## config.mk

```make
export PLATFORM = asap7
export DESIGN_NAME = ccx_ic_arbiter_flat
export DESIGN_NICKNAME = d
export VERILOG_FILES = /design/src/rtl/ccx_ic_arbiter_if.sv /design/src/rtl/ccx_ic_arbiter.sv /design/src/flat_wrapper.sv
export SDC_FILE = /design/constraint.sdc
export NUM_CORES = 1
export LEC_CHECK = 0
export ABC_AREA = 1
export CAP_MARGIN = 20
export CORE_AREA = 1 1 17.5 17.7
export CORNER = BC
export DETAILED_ROUTE_END_ITERATION = 10
export DIE_AREA = 0 0 18.5 18.7
export DONT_BUFFER_PORTS = 1
export PLACE_DENSITY = 0.3
export SLEW_MARGIN = 0
export SYNTH_ARGS = -nofsm -noshare
export SYNTH_HDL_FRONTEND = slang
export SYNTH_SLANG_ARGS = --single-unit
export TNS_END_PERCENT = 30
```

## constraint.sdc

```tcl
# times in ps, capacitances in fF
create_clock -name g_clk -period 230 [get_ports g_clk]
set_input_delay 46 -clock g_clk [delete_from_list [all_inputs] [get_ports g_clk]]
set_output_delay 46 -clock g_clk [all_outputs]
set_load 2 [all_outputs]
```

## src/rtl/ccx_ic_arbiter_if.sv

```systemverilog
// Core-side memory bus: request channel plus a one-cycle-late response.
// Latency: none (plain wires).
// Backpressure: the responder holds off a request by keeping gnt low while req is high.
interface core_mem_bus #(
  parameter int AW = 39,
  parameter int DW = 64
);
  logic            req;
  logic            gnt;
  logic            wen;
  logic [DW/8-1:0] strb;
  logic [AW-1:0]   addr;
  logic [DW-1:0]   wdata;
  logic [DW-1:0]   rdata;
  logic            err;

  // Requestor side: drives the request, receives the grant and response.
  modport REQ (output req, wen, strb, addr, wdata, input gnt, rdata, err);
  // Responder side: receives the request, drives the grant and response.
  modport RSP (input req, wen, strb, addr, wdata, output gnt, rdata, err);
endinterface

```

## src/rtl/ccx_ic_arbiter.sv

```systemverilog
// Merges the instruction-fetch and data buses onto one core-side bus; data wins unless fetch is starved.
// Latency: zero cycles from request to out, one cycle for the response to return to the issuing port.
// Backpressure: an un-granted request locks the selection until accepted; the other port waits with gnt=0.
module ccx_ic_arbiter #(
  parameter int AW           = 39,
  parameter int DW           = 64,
  parameter int STARVE_LIMIT = 4
) (
  input logic       g_clk,
  input logic       g_resetn,
  core_mem_bus.RSP  if_imem,
  core_mem_bus.RSP  if_dmem,
  core_mem_bus.REQ  if_out
);

  localparam int            CW    = $clog2(STARVE_LIMIT + 1);
  localparam logic [CW-1:0] LIMIT = CW'(STARVE_LIMIT);

  localparam logic SEL_IMEM = 1'b0;
  localparam logic SEL_DMEM = 1'b1;

  logic          lock;
  logic          lock_sel;
  logic [CW-1:0] starve_cnt;
  logic          rsp_imem;
  logic          rsp_dmem;

  logic sel;
  logic starved;
  logic accept;
  logic imem_acc;

  // Pick the port that owns the merged bus this cycle.
  always_comb begin
    sel     = SEL_IMEM;
    starved = if_imem.req && (starve_cnt >= LIMIT);
    if (lock) begin
      sel = lock_sel;
    end else if (if_dmem.req && !starved) begin
      sel = SEL_DMEM;
    end
  end

  // Request pass-through; imem fields sit on the bus when nobody requests.
  assign if_out.req   = (sel == SEL_DMEM) ? if_dmem.req   : if_imem.req;
  assign if_out.wen   = (sel == SEL_DMEM) ? if_dmem.wen   : if_imem.wen;
  assign if_out.strb  = (sel == SEL_DMEM) ? if_dmem.strb  : if_imem.strb;
  assign if_out.addr  = (sel == SEL_DMEM) ? if_dmem.addr  : if_imem.addr;
  assign if_out.wdata = (sel == SEL_DMEM) ? if_dmem.wdata : if_imem.wdata;

  // Grants only reach the selected port, and only while it is requesting.
  assign if_imem.gnt = (sel == SEL_IMEM) && if_imem.req && if_out.gnt;
  assign if_dmem.gnt = (sel == SEL_DMEM) && if_dmem.req && if_out.gnt;

  assign accept   = if_out.req && if_out.gnt;
  assign imem_acc = if_imem.req && if_imem.gnt;

  // Responses are steered by the route captured at acceptance.
  assign if_imem.rdata = rsp_imem ? if_out.rdata : '0;
  assign if_imem.err   = rsp_imem ? if_out.err   : 1'b0;
  assign if_dmem.rdata = rsp_dmem ? if_out.rdata : '0;
  assign if_dmem.err   = rsp_dmem ? if_out.err   : 1'b0;

  // Lock holds a stalled request; it falls on acceptance or when the owner drops req (out.req goes low).
  always_ff @(posedge g_clk) begin
    if (!g_resetn) begin
      lock     <= 1'b0;
      lock_sel <= SEL_IMEM;
    end else if (if_out.req && !if_out.gnt) begin
      lock     <= 1'b1;
      lock_sel <= sel;
    end else begin
      lock     <= 1'b0;
    end
  end

  // Count consecutive cycles of un-served fetch requests, saturating at the limit.
  always_ff @(posedge g_clk) begin
    if (!g_resetn) begin
      starve_cnt <= '0;
    end else if (if_imem.req && !imem_acc) begin
      if (starve_cnt != LIMIT) begin
        starve_cnt <= starve_cnt + CW'(1);
      end
    end else begin
      starve_cnt <= '0;
    end
  end

  // Remember which port owns next cycle's response.
  always_ff @(posedge g_clk) begin
    if (!g_resetn) begin
      rsp_imem <= 1'b0;
      rsp_dmem <= 1'b0;
    end else begin
      rsp_imem <= accept && (sel == SEL_IMEM);
      rsp_dmem <= accept && (sel == SEL_DMEM);
    end
  end

endmodule
```

## src/flat_wrapper.sv

```systemverilog
// flat-port wrapper written by rule: the top's interface ports become plain ports
module ccx_ic_arbiter_flat 
#(
  parameter int AW           = 39,
  parameter int DW           = 64,
  parameter int STARVE_LIMIT = 4
)
  (g_clk, g_resetn, if_imem_req, if_imem_wen, if_imem_strb, if_imem_addr, if_imem_wdata, if_imem_gnt, if_imem_rdata, if_imem_err, if_dmem_req, if_dmem_wen, if_dmem_strb, if_dmem_addr, if_dmem_wdata, if_dmem_gnt, if_dmem_rdata, if_dmem_err, if_out_req, if_out_wen, if_out_strb, if_out_addr, if_out_wdata, if_out_gnt, if_out_rdata, if_out_err);
  core_mem_bus #(.AW(AW), .DW(DW)) if_imem_i ();
  core_mem_bus #(.AW(AW), .DW(DW)) if_dmem_i ();
  core_mem_bus #(.AW(AW), .DW(DW)) if_out_i ();
  input logic g_clk;
  input logic g_resetn;
  input wire logic [$bits(if_imem_i.req)-1:0] if_imem_req;
  input wire logic [$bits(if_imem_i.wen)-1:0] if_imem_wen;
  input wire logic [$bits(if_imem_i.strb)-1:0] if_imem_strb;
  input wire logic [$bits(if_imem_i.addr)-1:0] if_imem_addr;
  input wire logic [$bits(if_imem_i.wdata)-1:0] if_imem_wdata;
  output wire logic [$bits(if_imem_i.gnt)-1:0] if_imem_gnt;
  output wire logic [$bits(if_imem_i.rdata)-1:0] if_imem_rdata;
  output wire logic [$bits(if_imem_i.err)-1:0] if_imem_err;
  input wire logic [$bits(if_dmem_i.req)-1:0] if_dmem_req;
  input wire logic [$bits(if_dmem_i.wen)-1:0] if_dmem_wen;
  input wire logic [$bits(if_dmem_i.strb)-1:0] if_dmem_strb;
  input wire logic [$bits(if_dmem_i.addr)-1:0] if_dmem_addr;
  input wire logic [$bits(if_dmem_i.wdata)-1:0] if_dmem_wdata;
  output wire logic [$bits(if_dmem_i.gnt)-1:0] if_dmem_gnt;
  output wire logic [$bits(if_dmem_i.rdata)-1:0] if_dmem_rdata;
  output wire logic [$bits(if_dmem_i.err)-1:0] if_dmem_err;
  output wire logic [$bits(if_out_i.req)-1:0] if_out_req;
  output wire logic [$bits(if_out_i.wen)-1:0] if_out_wen;
  output wire logic [$bits(if_out_i.strb)-1:0] if_out_strb;
  output wire logic [$bits(if_out_i.addr)-1:0] if_out_addr;
  output wire logic [$bits(if_out_i.wdata)-1:0] if_out_wdata;
  input wire logic [$bits(if_out_i.gnt)-1:0] if_out_gnt;
  input wire logic [$bits(if_out_i.rdata)-1:0] if_out_rdata;
  input wire logic [$bits(if_out_i.err)-1:0] if_out_err;
  assign if_imem_i.req = if_imem_req;
  assign if_imem_i.wen = if_imem_wen;
  assign if_imem_i.strb = if_imem_strb;
  assign if_imem_i.addr = if_imem_addr;
  assign if_imem_i.wdata = if_imem_wdata;
  assign if_imem_gnt = if_imem_i.gnt;
  assign if_imem_rdata = if_imem_i.rdata;
  assign if_imem_err = if_imem_i.err;
  assign if_dmem_i.req = if_dmem_req;
  assign if_dmem_i.wen = if_dmem_wen;
  assign if_dmem_i.strb = if_dmem_strb;
  assign if_dmem_i.addr = if_dmem_addr;
  assign if_dmem_i.wdata = if_dmem_wdata;
  assign if_dmem_gnt = if_dmem_i.gnt;
  assign if_dmem_rdata = if_dmem_i.rdata;
  assign if_dmem_err = if_dmem_i.err;
  assign if_out_req = if_out_i.req;
  assign if_out_wen = if_out_i.wen;
  assign if_out_strb = if_out_i.strb;
  assign if_out_addr = if_out_i.addr;
  assign if_out_wdata = if_out_i.wdata;
  assign if_out_i.gnt = if_out_gnt;
  assign if_out_i.rdata = if_out_rdata;
  assign if_out_i.err = if_out_err;
  ccx_ic_arbiter #(.AW(AW), .DW(DW), .STARVE_LIMIT(STARVE_LIMIT)) u_core (.g_clk(g_clk), .g_resetn(g_resetn), .if_imem(if_imem_i), .if_dmem(if_dmem_i), .if_out(if_out_i));
endmodule
```

==> results.md, run 1 <==
Floorplanning:
- The die width is 18.5 um.
- The area of the core region is 271 um^2.
- The die covers 346 um^2.
- The I/O pin count is 539.
- The number of rows in the core area is 61.
- The die height is 18.7 um.
- Once the floorplan was initialized, standard cells occupied 15.6% of the core.

Critical path:
- Among the stages of the critical path, the cell type that occurs most often is BUFx3_ASAP7_75t_R.
- Data arrives at the worst endpoint at 208 ps.
- STA puts the critical path data required time at 184 ps.
- The number of buffer and inverter stages on the critical path is 4.
- The worst setup path is of the flip-flop to output pin kind.
- The register-to-register path setup slack is 55 ps.
- Walking the worst path, the cells encountered are INVx2 > NAND2x2 > OAI21x1 > BUFx3 > BUFx3 > BUFx16f > AND2x2 > AO21x1.
- The highest net fanout along the worst path is 41.
- The largest incremental delay on the critical path is 43 ps.
- The type of element capturing the critical path is an output pin.
- In this design, the largest share of critical-path delay is due to buffers and inverters.
- Among all stages on the critical path, the largest delay is contributed by DFFHQNx1_ASAP7_75t_R.
- The category of the worst setup path launch point is a flip-flop.

Final layout:
- The count of cells in the finished layout, fillers not included, comes to 621.
- The net count of the finished layout is 794.
- Of the cells placed in the final design, the portion with a size suffix greater than 1 is 35.9%.
- The total of fill cells in the finished design is 1110.
- The area growth from synthesis to layout is 19.9%.
- 0 antenna diodes ended up in the layout.

Clock tree:
- The number of levels the H-tree was split into is 1.
- The CTS clock-pin slew for the worst setup and hold paths is 10 ps.
- The CTS tree is built.
- In this run the deepest clock path goes through 2 buffers.
- The number of buffers created by CTS is 3.
- For the worst-skew pair, the clock arrives at the later sink with an insertion delay of 35 ps.
- The tree is rooted in a BUFx4_ASAP7_75t_R.
- The clock sink count is 7.

Timing:
- In the final timing run, aggregate negative setup slack is -2001 ps.
- The count of pins over their slew limit is 0.
- The setup slack after layout is -23.5 ps.
- The transition time of the tightest slew-check pin is 88.9 ps.
- Setup violations remaining at the end of the flow were counted as 113.
- The final critical path takes up 110% of the cycle.
- The worst clock skew on the final layout is 1.03 ps.
- The number of failing hold endpoints at the final stage came to 0.
- Setup repair after global routing could not meet its margin everywhere.
- The clock period minus worst slack is 254 ps.
- Measured against its own limit, the worst slew margin works out to 72.2%.
- The fmax is 3.94 GHz.

Detailed routing:
- The average via count per standard cell is 6.90.
- Before antenna repair, the detailed router went through 4 iterations.
- In the detailed route, the total length drawn on M3 is 844 um.
- The top layer used by detailed routing is M5.
- The remaining design rule violation count is 0.
- The number of DRC violations after detailed-routing iteration 0 is 30.
- The post-detailed-routing wire length is 2.04 mm.
- The routed length on M4 is 457 um.
- In this run the remaining antenna-violating nets after routing total 0.
- The sum of routed wire segments on M2 is 528 um.
- The via count is 4288.
- After detailed routing, the average wire length per cell comes to 3.28 um.

Power and ir drop:
- The worst-case IR drop observed on VDD is 1.50 mV.
- In this run the power spent charging and discharging nets is 0.195 mW.
- The overall power after layout is 0.437 mW.
- The total leakage power is 32.6 nW.
- The internal power of the cells totals 0.242 mW.
- The proportion of power drawn by flip-flops and latches is 11.9%.
- The combinational fraction of design power is 75.5%.
- The share of power burned in the clock network is 12.6%.
- In this run the power density over the cells is 8620 nW/um^2.
- The fraction of power spent switching nets is 44.7%.

Synth:
- Ranked by total cell area, the synthesized netlist is headed by NOR2x1_ASAP7_75t_R 28%, AO21x1_ASAP7_75t_R 24%, AND2x2_ASAP7_75t_R 23%, INVx1_ASAP7_75t_R 7.3%, DFFHQNx1_ASAP7_75t_R 4.8%.
- The share of async-settable or async-resettable flops after synthesis is 0%.
- The synthesized cell area is 42.3 um^2.
- The post-synthesis area per instance is 0.0846 um^2.
- Synthesis inferred 7 register bits.
- The net count after synthesis is 794.
- The commonest cells after synthesis are 133 x NOR2x1_ASAP7_75t_R, 114 x AO21x1_ASAP7_75t_R, 113 x AND2x2_ASAP7_75t_R.
- After synthesis, the netlist uses 20 different library cells.
- In this run the biggest area consumer among cell types represents 27.5% of the synthesized area.
- Synthesis produced a netlist whose cell count is 500.
- The synthesized design spends more area on one cell type than any other, namely NOR2x1_ASAP7_75t_R.
- The part of the Yosys area used for sequential elements is 4.83%.
- The synthesis warning total is 1.
- NOR2x1_ASAP7_75t_R is the most common cell in the netlist.
- The leading register cell type out of synthesis is DFFHQNx1_ASAP7_75t_R.

Global routing:
- For this run the aggregate overflow at the end of global routing stands at 0.
- The first global-routing pass estimated 2.62 mm of wire.
- The global-route total usage across every layer is 6.05%.
- The number of global-route vias before repair is 4513.
- Entering global routing, the biggest net connects 44 pins.

Run status:
- The run finished, with violations left.
- The checks that failed: negative setup slack.

Placement:
- The global placer's final weighted congestion is 0.642.
- In this run the tool buffered the top-level ports with 0 buffer cells.
- The pre-CTS setup slack is 7.74 ps.
- The number of placed instances with taps included is 600.
- The half-perimeter wire length of the detailed placement result is 1.77 mm.

Hold path:
- The tightest min-delay check is of the primary input to flip-flop type.

Flow run:
- Across the run, the number of max-cap violations was 0.
-- power by group through the flow --
| stage | sequential, mW | combinational, mW | clock (mW) |
|---|---|---|---|
| floorplan | 0.0506 | 0.261 | 0 |
| global placement | 0.0535 | 0.280 | 0 |
| detailed placement | 0.0535 | 0.280 | 0 |
| CTS | 0.0522 | 0.304 | 0.0563 |
| global route | 0.0524 | 0.342 | 0.0585 |
| finish | 0.0521 | 0.330 | 0.0549 |
-- cell families after synthesis --
group,Yosys count,synth area share (%)
DFF,7,4.83
xor gates and xnor gates,2,0.758
buffers and inverters,113,15.1
AOI/OAI and AO/OA,119,24.9
and+or+nand+nor,259,54.4
-- metal layers --
metal / vias up / track usage [%]
M1: 1509 / -
M2: 1949 / 9.24
M3: 622 / 11.8
M4: 208 / 6.04
M5: 0 / 2.98
M6: 0 / 0
M7: - / 0
-- area by class of cell --
type	count	area, um^2	share of cell area (%)
Clock buffer	4	0.379	0.748
Inverter	75	3.38	6.67
Multi-Input combinational cell	380	35.6	70.2
Sequential cell	7	2.07	4.08
Tap cell	122	3.56	7.02
Timing Repair Buffer	33	5.74	11.3
-- path summary, 6_finish.rpt --
| kind | start | endpoint | cells after the start |
|---|---|---|---|
| max | u_core.lock$_SDFF_PN0_ | if_out_wdata[2] | 8 |
| min | if_out_gnt | u_core.rsp_imem$_SDFF_PN0_ | 1 |
| max reg2reg | u_core.lock$_SDFF_PN0_ | u_core.starve_cnt[0]$_SDFFE_PN0N_ | 7 |
| min reg2reg | u_core.lock_sel$_SDFFE_PN0P_ | u_core.lock_sel$_SDFFE_PN0P_ | 3 |
-- flip-flops by register name, summed over array words and instances, names as in the netlist --
name and count:
u_core.starve_cnt 3, u_core.lock 1, u_core.lock_sel 1, u_core.rsp_dmem 1
u_core.rsp_imem 1
-- layout by cell type (no fill, tap or decap) --
| cell type | n |
|---|---|
| AND2x4_ASAP7_75t_R | 25 |
| NOR2x2_ASAP7_75t_R | 1 |
| AO21x2_ASAP7_75t_R | 18 |
| AOI21x1_ASAP7_75t_R | 2 |
| BUFx4_ASAP7_75t_R | 3 |
| DFFHQNx2_ASAP7_75t_R | 2 |
| BUFx12f_ASAP7_75t_R | 7 |
| BUFx24_ASAP7_75t_R | 1 |
| AO21x1_ASAP7_75t_R | 97 |
| BUFx2_ASAP7_75t_R | 1 |
| OAI21x1_ASAP7_75t_R | 2 |
| AND2x2_ASAP7_75t_R | 88 |
| INVx5_ASAP7_75t_R | 1 |
| BUFx6f_ASAP7_75t_R | 8 |
| BUFx10_ASAP7_75t_R | 1 |
| DFFHQNx1_ASAP7_75t_R | 5 |
| XOR2x2_ASAP7_75t_R | 1 |
| INVx1_ASAP7_75t_R | 71 |
| NAND2x2_ASAP7_75t_R | 1 |
| NAND2x1_ASAP7_75t_R | 5 |
| AND3x2_ASAP7_75t_R | 1 |
| AND3x1_ASAP7_75t_R | 2 |
| BUFx3_ASAP7_75t_R | 13 |
| INVx2_ASAP7_75t_R | 3 |
| NOR3x1_ASAP7_75t_R | 3 |
| XNOR2x2_ASAP7_75t_R | 1 |
| NOR2x1_ASAP7_75t_R | 133 |
| BUFx16f_ASAP7_75t_R | 3 |
-- through the flow --
step | hold WS [ps] | util, % | cell area, um^2
global route | 12.3 | 18.7 | 50.7
finish | 12.9 | 18.7 | 50.7
detailed placement | 49.5 | 16.6 | 44.9
CTS | 12.3 | 17.7 | 48.0
global placement | 49.4 | 16.6 | 44.9
floorplan | 46.0 | - | 42.3
-- timing repair --
| item | CTS | global route |
|---|---|---|
| cloned | 2 | 7 |
| gates resized for setup | 50 | 25 |
| setup buffers | 2 | 6 |
| endpoints found under the setup margin | 112 | 114 |
| hold buffers | 0 | 0 |
| pin swaps | 42 | 13 |
(Power assumes the default switching activity.)
==> run 2, diff against run 1 <==
==> constraint.sdc (replaced) <==
# times in ps, capacitances in fF
create_clock -name g_clk -period 320 [get_ports g_clk]
set_input_delay 64 -clock g_clk [delete_from_list [all_inputs] [get_ports g_clk]]
set_output_delay 64 -clock g_clk [all_outputs]
set_load 2 [all_outputs]
==> run 2 against run 1 <==
Design area shrank 13%. Combinational power down 40%. Sequential share of layout area rose by 0.59 points. Critical path depth is 2 lower. The flow now finishes without violations.
==> results.md, run 2 (synthesized netlist as in run 1, its figures left out) <==
Floorplanning:
- The starting density of the core is 15.6% (unchanged).
- The die height is 18.7 um (unchanged).
- The area of the core region came to 271 um^2 (unchanged).
- The die width is 18.5 um (unchanged).
- The overall die area is 346 um^2 (unchanged).
- The number of rows in the core area is 61 (unchanged).
- The I/O pin count was 539 (unchanged).

Critical path:
- The highest net fanout along the worst path is 71 (+73%).
- The required time at the endpoint of the critical path came to 256 ps (+72 ps).
- The largest incremental delay on the critical path is 44 ps (about the same).
- The type of element capturing the critical path is an output pin.
- The largest individual stage delay along the critical path comes from the cell DFFHQNx1_ASAP7_75t_R.
- Traced cell by cell, the critical path runs through INVx2 > NAND2x2 > OAI21x1 > BUFx6f > AND2x2 > AO21x1.
- The data arrival time of the critical path is 242 ps (+34 ps).
- The startpoint-to-endpoint class of the critical path is flip-flop to output pin.
- The worst setup path is launched from a flip-flop.

Timing:
- The transition time of the tightest slew-check pin came to 150 ps (+61.3 ps).
- Dividing the final minimum period by the clock period gives 95.6%.
- The setup-violating endpoint count in the final report came to 0 (-100%).
- The count of pins over their slew limit was 0 (unchanged).
- The number of failing hold endpoints at the final stage is 0 (unchanged).
- The setup slack after layout is 14.2 ps (+37.7 ps).
- The worst-case hold slack came to 31.8 ps (+18.8 ps).
- Setup repair after global routing left no endpoint under its margin.
- The max-slew headroom at the worst pin is 53.1% (-19 points).
- The worst clock skew on the final layout is 0.703 ps (-0.328 ps).
- Based on the critical path, the design can be clocked at up to 3.27 GHz.
- The post-route setup TNS is 0 ps (+2001 ps).
- After layout, the minimum clock period comes to 306 ps.

Clock tree:
- The number of buffers created by CTS was 3 (unchanged).
- The CTS clock-pin slew for the worst setup and hold paths is 9 ps (about the same).
- The hold buffer count at cts was 0 (unchanged).
- The clock sink count was 7 (unchanged).
- The total setup buffers inserted after CTS is 0 (-2).
- In this run the clock root is driven by a BUFx4_ASAP7_75t_R.
- The maximum clock path buffer count is 2 (unchanged).
- The number of levels the H-tree was split into was 1 (unchanged).
- The clock latency at the later pin of the worst-skew pair was 34 ps (about the same).
- The number of gates resized after cts is 0 (-100%).
- The CTS tree is built.

Final layout:
- The final cell count without fillers is 598 (-3.7%).
- The top cell types in the final layout, fill and taps aside, are 133 x NOR2x1_ASAP7_75t_R, 114 x AO21x1_ASAP7_75t_R, 113 x AND2x2_ASAP7_75t_R.
- The commonest non-fill, non-tap cell in the layout is NOR2x1_ASAP7_75t_R.
- The layout-stage area growth over the synthesis result is 4.76%.
- The post-route core utilization is 16.3% (-2.4 points).
- The number of nets in the final layout is 771 (-2.9%).
- The total non-filler cell area in the finished layout is 44.3 um^2 (-13%).
- The layout cell share with drive strength beyond 1 was 29.0% (-6.9 points).
- The flip-flop count of the largest register, all copies and words added is 3 (unchanged).
- The number of antenna cells inserted is 0 (unchanged).
- u_core.starve_cnt holds more flip-flops than any other register.

Global routing:
- The remaining global-route overflow was 0 (unchanged).
- The number of global-route vias before repair was 4405 (-2.4%).
- The first-pass GRT wire length is 2.55 mm (-2.8%).
- The maximum number of pins on one net before global-route repair is 85 (+93%).
- The global-route total usage across every layer is 5.87% (-0.18 points).

Flow run:
- The count of maximum capacitance violations is 0 (unchanged).

Power and ir drop:
- The ratio of total power to cell area is 6170 nW/um^2 (-28%).
- The worst-case vdd ir drop is 1.27 mV (-15%).
- The overall power after layout was 0.273 mW (-38%).
- The total leakage power is 25.1 nW (-23%).

Detailed routing:
- The average via count per standard cell is 7.00 (+1.4%).
- The via count is 4187 (-2.4%).
- The remaining antenna violation count after routing is 0 (unchanged).
- The wire length per cell is 3.18 um (-3.2%).
- The remaining design rule violation count is 0 (unchanged).
- The post-detailed-routing wire length is 1.90 mm (-6.8%).
- The number of DRC violations after detailed-routing iteration 0 is 45 (+50%).
- The detailed-routing iteration count for the pre-antenna-repair pass is 4 (unchanged).

Placement:
- The number of placed instances with taps included is 594 (-1.0%).
- The global placer's final weighted congestion is 0.620 (-3.4%).
- The half-perimeter wire length of the detailed placement result is 1.75 mm (-1.2%).
- The number of port buffers is 0 (unchanged).
- The pre-CTS setup slack was 58.9 ps (+51.2 ps).
- The instance area at placement is 43.9 um^2 (-2.2%).

Hold path:
- The class of the tightest hold or removal check is primary input to flip-flop.

Run status:
- The flow ran to the end, and the final reports show no timing, DRC or antenna violations.
## run 2: cell types whose count changed in the layout (fill, tap and decap cells not counted), sizes merged
cell | previous run | this run
BUF | 37 | 14
## run 2: final cells by class
class                           instances  area, um^2
Clock buffer                            4       0.379
Timing Repair Buffer                   10        1.11
Sequential cell                         7        2.07
Multi-Input combinational cell        380        33.9
Fill cell                            1117         227
Tap cell                              122        3.56
Inverter                               75        3.34
## run 2: report_power, final
group / switching (mW) / leakage, nW / internal [mW] / total [mW]
Sequential: 0.00273 / 1.23 / 0.0347 / 0.0375
Combinational: 0.116 / 23.6 / 0.0811 / 0.197
Clock: 0.0126 / 0.272 / 0.0262 / 0.0388
## run 2: per-layer routing
metal  share of wire, %  track usage [%]  wire length (um)
M2                   26             9.13               495
M3                   39             11.1               742
M4                   24             6.16               462
M5                   11             2.79               200
M6                    0                0                 0
M7                    0                0                 0
## run 2: path summary, 6_finish.rpt
kind                                                        start                                end  slack, ps  cells past startpoint
worst min-delay path                                   if_out_gnt         u_core.rsp_imem$_SDFF_PN0_         32                      1
worst min register to register       u_core.lock_sel$_SDFFE_PN0P_       u_core.lock_sel$_SDFFE_PN0P_         51                      3
worst max register to register  u_core.starve_cnt[2]$_SDFFE_PN0N_  u_core.starve_cnt[0]$_SDFFE_PN0N_        150                      6
worst max-delay path                       u_core.lock$_SDFF_PN0_                     if_out_addr[6]         14                      6
## run 2: critical path, delay by kind of cell (launching register included)
kind                   cells  cell delay (ps)
AND/OR/NAND/NOR            2               50
flip-flops                 1               44
AO/OA/AOI/OAI              2               37
buffers and inverters      2               30
==> run 3, diff against run 2 <==
--- a/config.mk
+++ b/config.mk
@@ -13,6 +13,7 @@
 export DIE_AREA = 0 0 18.5 18.7
 export DONT_BUFFER_PORTS = 1
 export PLACE_DENSITY = 0.3
+export RECOVER_POWER = 25
 export SLEW_MARGIN = 0
 export SYNTH_ARGS = -nofsm -noshare
 export SYNTH_HDL_FRONTEND = slang
==> run 3 against run 2 <==
Global-route usage did not move. Combinational power about the same. Highest routed layer unchanged. Clock skew increased by 0.12 ps. Utilization is 0.091 points lower. Clock power about the same. Non-clock buffer count unchanged. Critical path depth is the same. Power fell by 0.30%. Final cell count unchanged. Worst setup slack improved by 2.1 ps.
==> results.md, run 3 (synthesized netlist as in run 1, its figures left out) <==
Run status:
- The run finished with clean final reports.

Clock tree:
- The maximum clock path buffer count is 2 (unchanged).
- In this run the clock root is driven by a BUFx4_ASAP7_75t_R.
- The total setup buffers inserted after CTS is 0 (unchanged).
- The CTS clock-pin slew for the worst setup and hold paths came to 9 ps (about the same).
- The clock latency at the later pin of the worst-skew pair is 34 ps (about the same).
- The clock sink count is 7 (unchanged).
- The number of gates resized after cts was 0 (unchanged).
- The hold buffer count at cts came to 0 (unchanged).
- The number of levels the H-tree was split into is 1 (unchanged).
- The number of buffers created by CTS was 3 (unchanged).
- TritonCTS built the clock tree.

Critical path:
- The startpoint-to-endpoint class of the critical path is flip-flop to output pin.
- The critical path starts at u_core.lock$_SDFF_PN0_.
- The worst setup path is launched from a flip-flop.
- The required time at the endpoint of the critical path is 256 ps (about the same).
- The data arrival time of the critical path is 240 ps (-2 ps).
- The highest net fanout along the worst path is 71 (unchanged).
- In this run the critical register-to-register path is launched from u_core.starve_cnt[2]$_SDFFE_PN0N_.
- The type of element capturing the critical path is an output pin.

Global routing:
- The number of global-route vias before repair is 4405 (unchanged).
- The maximum number of pins on one net before global-route repair was 85 (unchanged).
- The remaining global-route overflow came to 0 (unchanged).
- The global-route total usage across every layer is 5.87% (unchanged).
- The first-pass GRT wire length was 2.55 mm (unchanged).

Detailed routing:
- The wire length per cell was 3.18 um (+0.21%).
- The post-detailed-routing wire length is 1.90 mm (+0.21%).
- The via count is 4213 (+0.62%).
- The remaining design rule violation count came to 0 (unchanged).
- The detailed-routing iteration count for the pre-antenna-repair pass was 4 (unchanged).
- The number of DRC violations after detailed-routing iteration 0 came to 61 (+36%).
- The remaining antenna violation count after routing is 0 (unchanged).
- The average via count per standard cell is 7.05 (+0.62%).

Timing:
- The setup-violating endpoint count in the final report came to 0 (unchanged).
- The post-route setup TNS is 0 ps (unchanged).
- The max-slew headroom at the worst pin came to 50.1% (-2.9 points).
- The worst clock skew on the final layout is 0.821 ps (+0.119 ps).
- The transition time of the tightest slew-check pin is 160 ps (+9.42 ps).
- The final cycle utilization of the critical path came to 94.9% (-0.67 points).
- Setup repair after global routing left no endpoint under its margin.
- The clock period minus worst slack came to 304 ps (-2.14 ps).
- The number of failing hold endpoints at the final stage came to 0 (unchanged).
- The fmax is 3.29 GHz (+0.70%).
- The count of pins over their slew limit is 0 (unchanged).
- The setup slack after layout is 16.3 ps (+2.14 ps).

Final layout:
- The number of nets in the final layout is 771 (unchanged).
- The sequential cell area in the final layout is 2.04 um^2 (-1.4%).
- Counting flops per register, the top entry is u_core.starve_cnt.
- The layout-stage area growth over the synthesis result is 4.17%.
- The number of antenna cells inserted came to 0 (unchanged).
- Leaving out fill and tap cells, the most frequent cells in the layout are 134 x NOR2x1_ASAP7_75t_R, 115 x AO21x1_ASAP7_75t_R, 113 x AND2x2_ASAP7_75t_R.
- The final cell count without fillers is 598 (unchanged).
- The flip-flop count of the largest register, all copies and words added was 3 (unchanged).
- The total area of multi-input combinational cells was 33.8 um^2 (-0.22%).
- The total of fill cells in the finished design is 1119 (+0.18%).
- Leaving out fill and tap cells, the most frequent cell in the layout is NOR2x1_ASAP7_75t_R.
- The layout cell share with drive strength beyond 1 is 27.9% (-1.1 points).

Floorplanning:
- The overall die area is 346 um^2 (unchanged).
- The number of rows in the core area is 61 (unchanged).
- The area of the core region is 271 um^2 (unchanged).
- The die height is 18.7 um (unchanged).
- The die width is 18.5 um (unchanged).
- The starting density of the core came to 15.6% (unchanged).
- The I/O pin count is 539 (unchanged).

Placement:
- The pre-CTS setup slack came to 58.9 ps (unchanged).
- The number of placed instances with taps included is 594 (unchanged).
- The global placer's final weighted congestion was 0.620 (unchanged).
- The number of port buffers came to 0 (unchanged).
- The half-perimeter wire length of the detailed placement result is 1.75 mm (unchanged).

Power and ir drop:
- The combinational fraction of design power is 72.0% (about the same).
- The total leakage power is 24.6 nW (-2.0%).
- The worst-case vdd ir drop is 1.22 mV (-4.0%).
- The overall power after layout is 0.272 mW (-0.30%).
- The fraction of power spent switching nets is 48.0% (about the same).
- The proportion of power drawn by flip-flops and latches is 13.7% (about the same).
- The share of power burned in the clock network is 14.3% (about the same).
- The ratio of total power to cell area was 6180 nW/um^2 (+0.26%).
- The internal power was 0.141 mW (-0.38%).
- The switching power summed over all nets is 0.131 mW (-0.21%).

Hold path:
- The class of the tightest hold or removal check is primary input to flip-flop.
- The worst hold path begins at if_out_gnt.

Flow run:
- The count of maximum capacitance violations is 0 (unchanged).
-- run 3: changes by cell type in the layout (fill, tap and decap cells not counted), moves of 2 or more --
cell | previous run | this run
DFFHQNx1_ASAP7_75t_R | 5 | 7
BUFx2_ASAP7_75t_R | 1 | 6
DFFHQNx2_ASAP7_75t_R | 2 | 0
BUFx3_ASAP7_75t_R | 6 | 2
-- run 3: area by class of cell --
cell class                 instances  share of cell area [%]
inverter                          75                    7.54
clock buffer                       4                   0.860
multi-input combinational        380                    76.7
timing repair buffer              10                    2.22
sequential                         7                    4.63
tap                              122                    8.07
-- run 3: power groups by stage --
stage	logic (mW)	registers [mW]	clock network, mW
after floorplan	0.188	0.0364	0
after global placement	0.197	0.0384	0
after detailed placement	0.197	0.0384	0
after CTS	0.197	0.0375	0.0397
after global routing	0.203	0.0375	0.0411
final	0.196	0.0373	0.0389
-- run 3: worst max-delay path, stage by stage (launching register included) --
cell	delay, ps
DFFHQNx1_ASAP7_75t_R	44
INVx2_ASAP7_75t_R	9
NAND2x2_ASAP7_75t_R	10
OAI21x1_ASAP7_75t_R	15
BUFx6f_ASAP7_75t_R	20
AND2x2_ASAP7_75t_R	40
AO21x1_ASAP7_75t_R	21
-- run 3: final timing paths --
kind	endpoint	slack, ps	cells after the start
setup / recovery	if_out_addr[6]	16	6
hold / removal	u_core.rsp_imem$_SDFF_PN0_	30	1
setup reg to reg	u_core.starve_cnt[0]$_SDFFE_PN0N_	131	6
hold reg to reg	u_core.lock_sel$_SDFFE_PN0P_	51	3
-- run 3: stage by stage --
stage / area [um^2] / hold WS (ps) / util (%)
after detailed placement: 43.9 / 50.4 / 16.2
after global placement: 43.9 / 50.3 / 16.2
after floorplan: 42.3 / 48.8 / -
final: 44.1 / 30.1 / 16.2
after global routing: 44.1 / 30.1 / 16.2
after CTS: 44.3 / 31.7 / 16.3
-- run 3: routing by layer --
layer	GRT usage (%)	vias up	wire, um
M1	-	1463	-
M2	9.13	1906	498
M3	11.1	632	744
M4	6.16	212	460
M5	2.79	0	200
M6	0	0	0
M7	0	-	0
